--- config.mk ---
export PLATFORM = asap7
export DESIGN_NAME = ras_predict
export DESIGN_NICKNAME = d
export VERILOG_FILES = /design/src/rtl/ras_predict.sv
export SDC_FILE = /design/constraint.sdc
export NUM_CORES = 1
export LEC_CHECK = 0
export BUFFER_PORTS_ARGS = -buffer_cell BUFx2_ASAP7_75t_R
export CAP_MARGIN = 40
export CORE_AREA = 2 2 29.2 29.4
export CORNER = BC
export CTS_CLUSTER_SIZE = 12
export DETAILED_ROUTE_END_ITERATION = 16
export DIE_AREA = 0 0 31.2 31.4
export PLACE_DENSITY = 0.82
export SLEW_MARGIN = 5
export SYNTH_ARGS = -nofsm -noshare
export SYNTH_HDL_FRONTEND = slang
export SYNTH_SLANG_ARGS = --single-unit
--- constraint.sdc ---
# times in ps, capacitances in fF
create_clock -name clk -period 230 [get_ports clk]
set_input_delay 46 -clock clk [delete_from_list [all_inputs] [get_ports clk]]
set_output_delay 46 -clock clk [all_outputs]
set_load 3 [all_outputs]
--- src/rtl/ras_predict.sv ---
// Return-address stack for fetch-stage `ret` target prediction, with a circular store,
// sticky overflow/underflow flags and a pointer checkpoint for jXX mispredict recovery.
module ras_predict #(
   parameter int unsigned ADDR_W = 64,
   parameter int unsigned DEPTH  = 8,
   parameter int unsigned PTR_W  = $clog2(DEPTH)
) (
   input  logic              clk,
   input  logic              reset,
   input  logic              push_en,
   input  logic [ADDR_W-1:0] push_addr,
   input  logic              pop_en,
   output logic [ADDR_W-1:0] pred_addr,
   output logic              pred_valid,
   input  logic              ckpt_en,
   input  logic              restore_en,
   output logic [PTR_W:0]    count,
   output logic              full,
   output logic              overflow,
   output logic              underflow
);

   localparam logic [PTR_W-1:0] PtrOne = PTR_W'(1);
   localparam logic [PTR_W:0]   CntOne = (PTR_W + 1)'(1);
   localparam logic [PTR_W:0]   CntMax = (PTR_W + 1)'(DEPTH);

   logic [ADDR_W-1:0] mem [DEPTH];
   logic [PTR_W-1:0]  tp_q;
   logic [PTR_W-1:0]  shadow_tp_q;
   logic [PTR_W:0]    count_q;
   logic [PTR_W:0]    shadow_count_q;
   logic              overflow_q;
   logic              underflow_q;
   logic [PTR_W-1:0]  top_idx;
   logic              empty;

   // tp points at the next free slot, so the top entry sits one below it (mod DEPTH).
   assign top_idx    = tp_q - PtrOne;
   assign empty      = (count_q == '0);
   assign pred_addr  = mem[top_idx];
   assign pred_valid = !empty;
   assign full       = (count_q == CntMax);
   assign count      = count_q;
   assign overflow   = overflow_q;
   assign underflow  = underflow_q;

   always_ff @(posedge clk) begin
      if (reset) begin
         tp_q           <= '0;
         count_q        <= '0;
         shadow_tp_q    <= '0;
         shadow_count_q <= '0;
         overflow_q     <= 1'b0;
         underflow_q    <= 1'b0;
         for (int i = 0; i < DEPTH; i++) begin
            mem[i] <= '0;
         end
      end else if (restore_en) begin
         // Memory is not rolled back; speculatively overwritten entries stay lost.
         tp_q    <= shadow_tp_q;
         count_q <= shadow_count_q;
      end else begin
         if (push_en && pop_en && !empty) begin
            mem[top_idx] <= push_addr;
         end else if (push_en) begin
            mem[tp_q] <= push_addr;
            tp_q      <= tp_q + PtrOne;
            if (full) begin
               overflow_q <= 1'b1;
            end else begin
               count_q <= count_q + CntOne;
            end
         end else if (pop_en) begin
            if (!empty) begin
               tp_q    <= top_idx;
               count_q <= count_q - CntOne;
            end else begin
               underflow_q <= 1'b1;
            end
         end
         // Snapshot takes the state as it was before this cycle's push/pop.
         if (ckpt_en) begin
            shadow_tp_q    <= tp_q;
            shadow_count_q <= count_q;
         end
      end
   end

endmodule

==> metrics.yaml, run 1 <==
status:
  outcome: "finished with violations"
  violations: "setup timing"
synth:
  synth_nets: 2670
  synth_cell_types: 38
  yosys_warnings: 1
  synth.ff_latch_count: 528
  seq_area_frac_synth: 0.412
  syn_avg_cell_area_um2: 0.144
  syn_area_um2: 374
  synth_cells: 2599
clocking:
  cts_sinks: 528
  path_clk_slew_ps: 10
  root_buffer: "BUFx8"
  htree_levels: 2
  numCtsBuffers: 49
  cts_tree: "built"
  insertion_delay_ps: 76
  cts_buffer_depth: 3
finish:
  num-fill-cells: 3271
  antenna_cells: 0
  area_growth_pct: 10.6
  fin_util: 0.565
  nNetsFinal: 2855
  drive_gt1_frac: 0.471
drt:
  wire_per_inst_um: 2.94
  first_pass_iters: 4
  antenna_left: 0
  vias: 27000
  viasPerCell: 8.88
  drc: 0
  dr.first_iter.drc_count: 643
  totalWireLength_um: 8920
critical_path:
  cp.required_ps: 184
  cpLargestDelayFamily: "buffers and inverters"
  cp-start-kind: "flop"
  worstSetupEndpointType: "output port"
  cp_cell_sequence: "INVx3, NAND2x2, BUFx6f, OA222x2, AND2x2, AOI21x1, BUFx2"
  timing.critical_path.buf_inv: 3
  critPathArrivalTime_ps: 277
  cp_slowest_cell: "DFFHQNx2"
  r2r-end: "mem[7][45]$_SDFFCE_PN0P_"
  critical_path.max_fanout: 29
  reg2reg_slack_ps: -19
  crit_type: "flop to output port"
  r2r_start: "tp_q[1]$_SDFFE_PP0P_"
  worst-r2r-cell-count: 9
  slowest_delay_ps: 49
timing:
  setup_violations: 384
  fmax_ghz: 3.10
  layout_min_cycle_time_ps: 323
  maxSlewHeadroom: 0.304
  finalHoldViolations: 0
  fin_skew_ps: 8.53
  tightestPinTransition_ps: 223
  hold_slack_ps: 5.48
  fin_crit_sh: 1.40
  setup_slack_ps: -92.9
  finalMaxSlewViolations: 0
  rsz0062_at_grt: "yes"
run:
  max_cap_violations: 0
floorplanning:
  die_y_um: 31.4
  num_io_pins: 142
  initial_core_util: 0.511
  row_count: 100
  core-area_um2: 732
  dieArea_um2: 980
  die_w_um: 31.2
hold_path:
  hold_path.class: "primary input to flop"
  hold_end: "mem[5][55]$_SDFFCE_PN0P_"
  worstHoldStart: "push_addr[55]"
  worstHoldPathCells: 3
grt:
  grt_pass1_wl_um: 13500
  grt_use_total: 0.105
  first_global_vias: 24500
  grt_overflow: 0
  grt_max_degree: 67
pwr:
  p_per_area_mw_per_mm2: 21400
  cellLeakagePower_nw: 300
  vdd.ir_drop.worst_v: 0.0126
placement:
  hpwlAfterDp_um: 5910
  io_buffers: 141
  pre_cts_ws_ps: -13.0
  place.gp.congestion: 0.562
[cell families (layout without fill, tap and decap cells)]
family          Yosys count  count (layout)  share of synthesized area
xor+xnor                  3               3                    0.00129
compound gates         1264            1264                      0.386
buf+inv                 304             491                     0.0815
simple gates            499             499                      0.119
flops                   528             528                      0.412
fa+ha+maj                 1               1                   0.000546
[worst max-delay path by stage]
stage / startpoint / end / slack (ps) / cells past startpoint
2_1_floorplan: tp_q[1]$_SDFFE_PP0P_ / pred_addr[23] / 0.7 / 7
4_1_cts: tp_q[1]$_SDFFE_PP0P_ / pred_addr[57] / -93 / 8
6_report: tp_q[1]$_SDFFE_PP0P_ / pred_addr[56] / -93 / 7
3_3_place_gp: tp_q[0]$_SDFFE_PP0P_ / pred_addr[40] / -11 / 6
5_1_grt: tp_q[1]$_SDFFE_PP0P_ / pred_addr[40] / -101 / 7
3_5_place_dp: tp_q[0]$_SDFFE_PP0P_ / pred_addr[40] / -13 / 6
[Yosys cell counts, drive strengths merged]
library cell	number	area [µm²]
XNOR2	2	0.321
OA222	126	22.0
OR4	3	0.335
BUF	283	29.5
AND3	132	11.7
AO32	1	0.117
FA	1	0.204
AND4	3	0.335
INV	21	0.962
OR5	5	0.583
XOR2	1	0.160
AND2	193	16.9
NAND2	20	1.87
AO221	1	0.146
AO22	1	0.131
AO21	269	24.8
DFFHQN	528	154
OA211	19	2.22
OR3	4	0.365
OAI21	327	38.1
OA21	389	39.7
AOI21	67	7.81
OAI22	64	9.33
NOR2	135	11.9
NAND3	1	0.160
OR2	3	0.262
[flip-flops by register name (all words and copies together), names as in the netlist]
register,cells
shadow_count_q,4
count,4
mem,512
tp_q,3
overflow,1
underflow,1
shadow_tp_q,3
[per-stage QoR]
| step | instances | power (mW) | cell area, µm² | TNS (ps) |
|---|---|---|---|---|
| finish | 3037 | 8.86 | 414 | -7777 |
| floorplan | 2599 | 5.23 | 374 | 0 |
| global route | 3037 | 9.03 | 414 | -9657 |
| detailed placement | 2905 | 5.60 | 388 | -2188 |
| global placement | 2903 | 5.58 | 387 | -1688 |
| CTS | 3032 | 8.84 | 412 | -6683 |
[placed cells by master (no fill, tap or decap), types with 126 or more instances in the layout]
| cell type | count |
|---|---|
| AO21x1 | 183 |
| DFFHQNx1 | 525 |
| NOR2x1 | 134 |
| OA21x2 | 389 |
| AND3x1 | 131 |
| BUFx3 | 133 |
| OA222x2 | 126 |
| OAI21x1 | 327 |
| BUFx2 | 150 |
| AND2x2 | 185 |
[layer usage]
layer	track usage	routed length [µm]
M5	0.0195	233
M7	0	0
M6	0	0
M3	0.213	4400
M2	0.251	3160
M4	0.0259	1130
[power breakdown]
part	internal, mW	leakage, nW	switching (mW)
clock network	1.91	15.7	1.33
registers	3.69	87.0	0.0990
logic	0.890	197	0.938
total	6.49	300	2.37
[worst min-delay path: cells and delay by family]
family | cells | cell delay (ps)
buffers and inverters | 2 | 28
AO/OA/AOI/OAI | 1 | 18
[repair_timing]
action,CTS,global route
endpoints found under the hold margin,436,0
endpoints found under the setup margin,450,434
cloned,1,2
setup buffers,8,3
hold buffers,65,0
gates resized for setup,78,29
pin swaps,5,14
[area by class of cell]
cell class / instances / area, µm² / share of cell area
sequential: 528 / 154 / 0.372
multi-input combinational: 1767 / 190 / 0.460
tap: 251 / 7.32 / 0.0177
inverter: 21 / 1.04 / 0.00250
clock inverter: 1 / 0.379 / 0.000917
timing repair buffer: 417 / 45.1 / 0.109
clock buffer: 52 / 15.5 / 0.0374
Power figures use the tool's default switching activity.
==> run 2: changes to the inputs <==
Settings changed: CTS_CLUSTER_SIZE 12 to 40, PLACE_DENSITY 0.82 to 0.73, SKIP_LAST_GASP set to 1.
==> metrics.yaml, run 2 (synthesis results as in run 1) <==
grt:
  grt_pass1_wl_um: 13800  # +1.5%
  grt_overflow: 0  # unchanged
  grt_max_degree: 61  # -9.0%
  grt_use_total: 0.107  # +0.00210
  first_global_vias: 24400  # -0.18%
timing:
  maxSlewHeadroom: 0.527  # +0.223
  fin_skew_ps: 8.05  # -0.474 ps
  finalMaxSlewViolations: 0  # unchanged
  setup_slack_ps: -111  # -18.5 ps
  finalHoldViolations: 0  # unchanged
  tns_ps: -16776  # -8998 ps
  hold_slack_ps: 2.25  # -3.23 ps
  layout_min_cycle_time_ps: 341  # +18.5 ps
  fmax_ghz: 2.93  # -5.4%
  setup_violations: 563  # +47%
  fin_crit_sh: 1.48  # +0.0804
  tightestPinTransition_ps: 151  # -71.5 ps
  rsz0062_at_grt: "yes"
pwr:
  power_frac_seq: 0.448  # +0.020
  clock_power_share: 0.318  # -0.047
  p_comb_frac: 0.233  # +0.027
  intPower_mw: 6.05  # -6.8%
  p_sw_frac: 0.280  # +0.0127
  p_per_area_mw_per_mm2: 19700  # -7.9%
  vdd.ir_drop.worst_v: 0.0133  # +5.4%
  cellLeakagePower_nw: 319  # +6.3%
  p_switching_mw: 2.35  # -0.66%
  total_power_mw: 8.40  # -5.2%
finish:
  fin_area_um2: 426  # +3.0%
  largest-register: "mem"
  layout.area.seq_um2: 154  # about the same
  mostFrequentLayoutCells: "DFFHQNx1, OA21x2, OAI21x1"
  multiInputGateArea_um2: 191  # +0.38%
  fin_cells: 3162  # +4.1%
  fin_util: 0.582  # +0.0167
  largest_reg_flops: 512  # unchanged
  num-fill-cells: 3485  # +6.5%
  nNetsFinal: 2962  # +3.7%
  antenna_cells: 0  # unchanged
  area_growth_pct: 13.9
  drive_gt1_frac: 0.493  # +0.0224
  final_common_cell: "DFFHQNx1"
placement:
  place.gp.congestion: 0.566  # +0.73%
  dp.cells: 2899  # -0.21%
  pre_cts_ws_ps: -23.5  # -10.6 ps
  io_buffers: 141  # unchanged
  place_area_um2: 385  # -0.68%
  hpwlAfterDp_um: 5780  # -2.1%
status:
  violations: "setup timing"
  outcome: "finished with violations"
drt:
  route.m3.wl_um: 4660  # +6.0%
  first_pass_iters: 4  # unchanged
  wl_m4_um: 1100  # -3.1%
  wl_m2_um: 3500  # +11%
  wire_per_inst_um: 2.98  # +1.6%
  antenna_left: 0  # unchanged
  viasPerCell: 8.74  # -1.6%
  drc: 0  # unchanged
  dr.first_iter.drc_count: 593  # -7.8%
  vias: 27600  # +2.5%
  totalWireLength_um: 9440  # +5.8%
clocking:
  root_buffer: "BUFx8"
  path_clk_slew_ps: 16  # +6 ps
  cts_buffer_depth: 3  # unchanged
  insertion_delay_ps: 77  # about the same
  cts_tree: "built"
  numCtsBuffers: 28  # -43%
  cts_sinks: 528  # unchanged
  htree_levels: 1  # -1
hold_path:
  hold_path.class: "primary input to flop"
  worstHoldStart: "push_addr[14]"
floorplanning:
  dieArea_um2: 980  # unchanged
  initial_core_util: 0.511  # unchanged
  die_w_um: 31.2  # unchanged
  num_io_pins: 142  # unchanged
  core-area_um2: 732  # unchanged
  row_count: 100  # unchanged
  die_y_um: 31.4  # unchanged
critical_path:
  crit_path_start: "tp_q[1]$_SDFFE_PP0P_"
  worstSetupEndpointType: "output port"
  critical_path.max_fanout: 29  # unchanged
  r2r_start: "tp_q[1]$_SDFFE_PP0P_"
  critPathArrivalTime_ps: 295  # +18 ps
  cp-start-kind: "flop"
  cp.required_ps: 184  # about the same
  crit_type: "flop to output port"
run:
  max_cap_violations: 0  # unchanged
run 2: cell count changes in the layout (fill, tap and decap cells not counted), sizes merged:
cell and change:
INV +9, BUF +116
run 2: repair_timing:
item                       in CTS  in global routing
setup buffers                  24                 31
setup endpoints to repair     438                556
gates resized for setup       112                123
hold buffers                  125                  5
hold endpoints to repair      502                  9
cloned                          8                 25
pin swaps                       5                 36
run 2: final timing paths:
check                                   to  slack [ps]  cells after the start
setup / recovery             pred_addr[25]        -111                      8
hold / removal    mem[4][14]$_SDFFCE_PN0P_           2                      3
setup reg to reg  mem[4][56]$_SDFFCE_PN0P_         -59                     13
hold reg to reg   mem[4][31]$_SDFFCE_PN0P_          44                      2
run 2: routing by layer:
layer | vias to the layer above | GRT usage | share of wire
M7 | - | 0 | 0
M6 | 0 | 0 | 0
M5 | 0 | 0.0133 | 0.019
M4 | 154 | 0.0234 | 0.12
M3 | 1962 | 0.220 | 0.49
M2 | 15500 | 0.261 | 0.37
M1 | 9986 | - | -
run 2: critical path: stages (launching register included):
cell and delay [ps]:
DFFHQNx3 54, BUFx12f 20, BUFx10 19, AND2x2 26
AO21x1 15, OA222x2 22, AND2x2 15, AOI21x1 10
BUFx3 16
run 2: cell type report:
class                           count  share of cell area
Clock buffer                       40              0.0261
Clock inverter                     10             0.00257
Inverter                           21             0.00257
Multi-Input combinational cell   1767               0.449
Sequential cell                   528               0.362
Tap cell                          251              0.0172
Timing Repair Buffer              545               0.141
run 2: power groups by stage:
stage / sequential [mW] / combinational [mW] / clock (mW)
floorplan: 3.88 / 1.35 / 0
global placement: 3.89 / 1.68 / 0
detailed placement: 3.89 / 1.70 / 0
CTS: 3.77 / 1.86 / 2.68
global route: 3.77 / 2.03 / 2.77
finish: 3.77 / 1.96 / 2.67
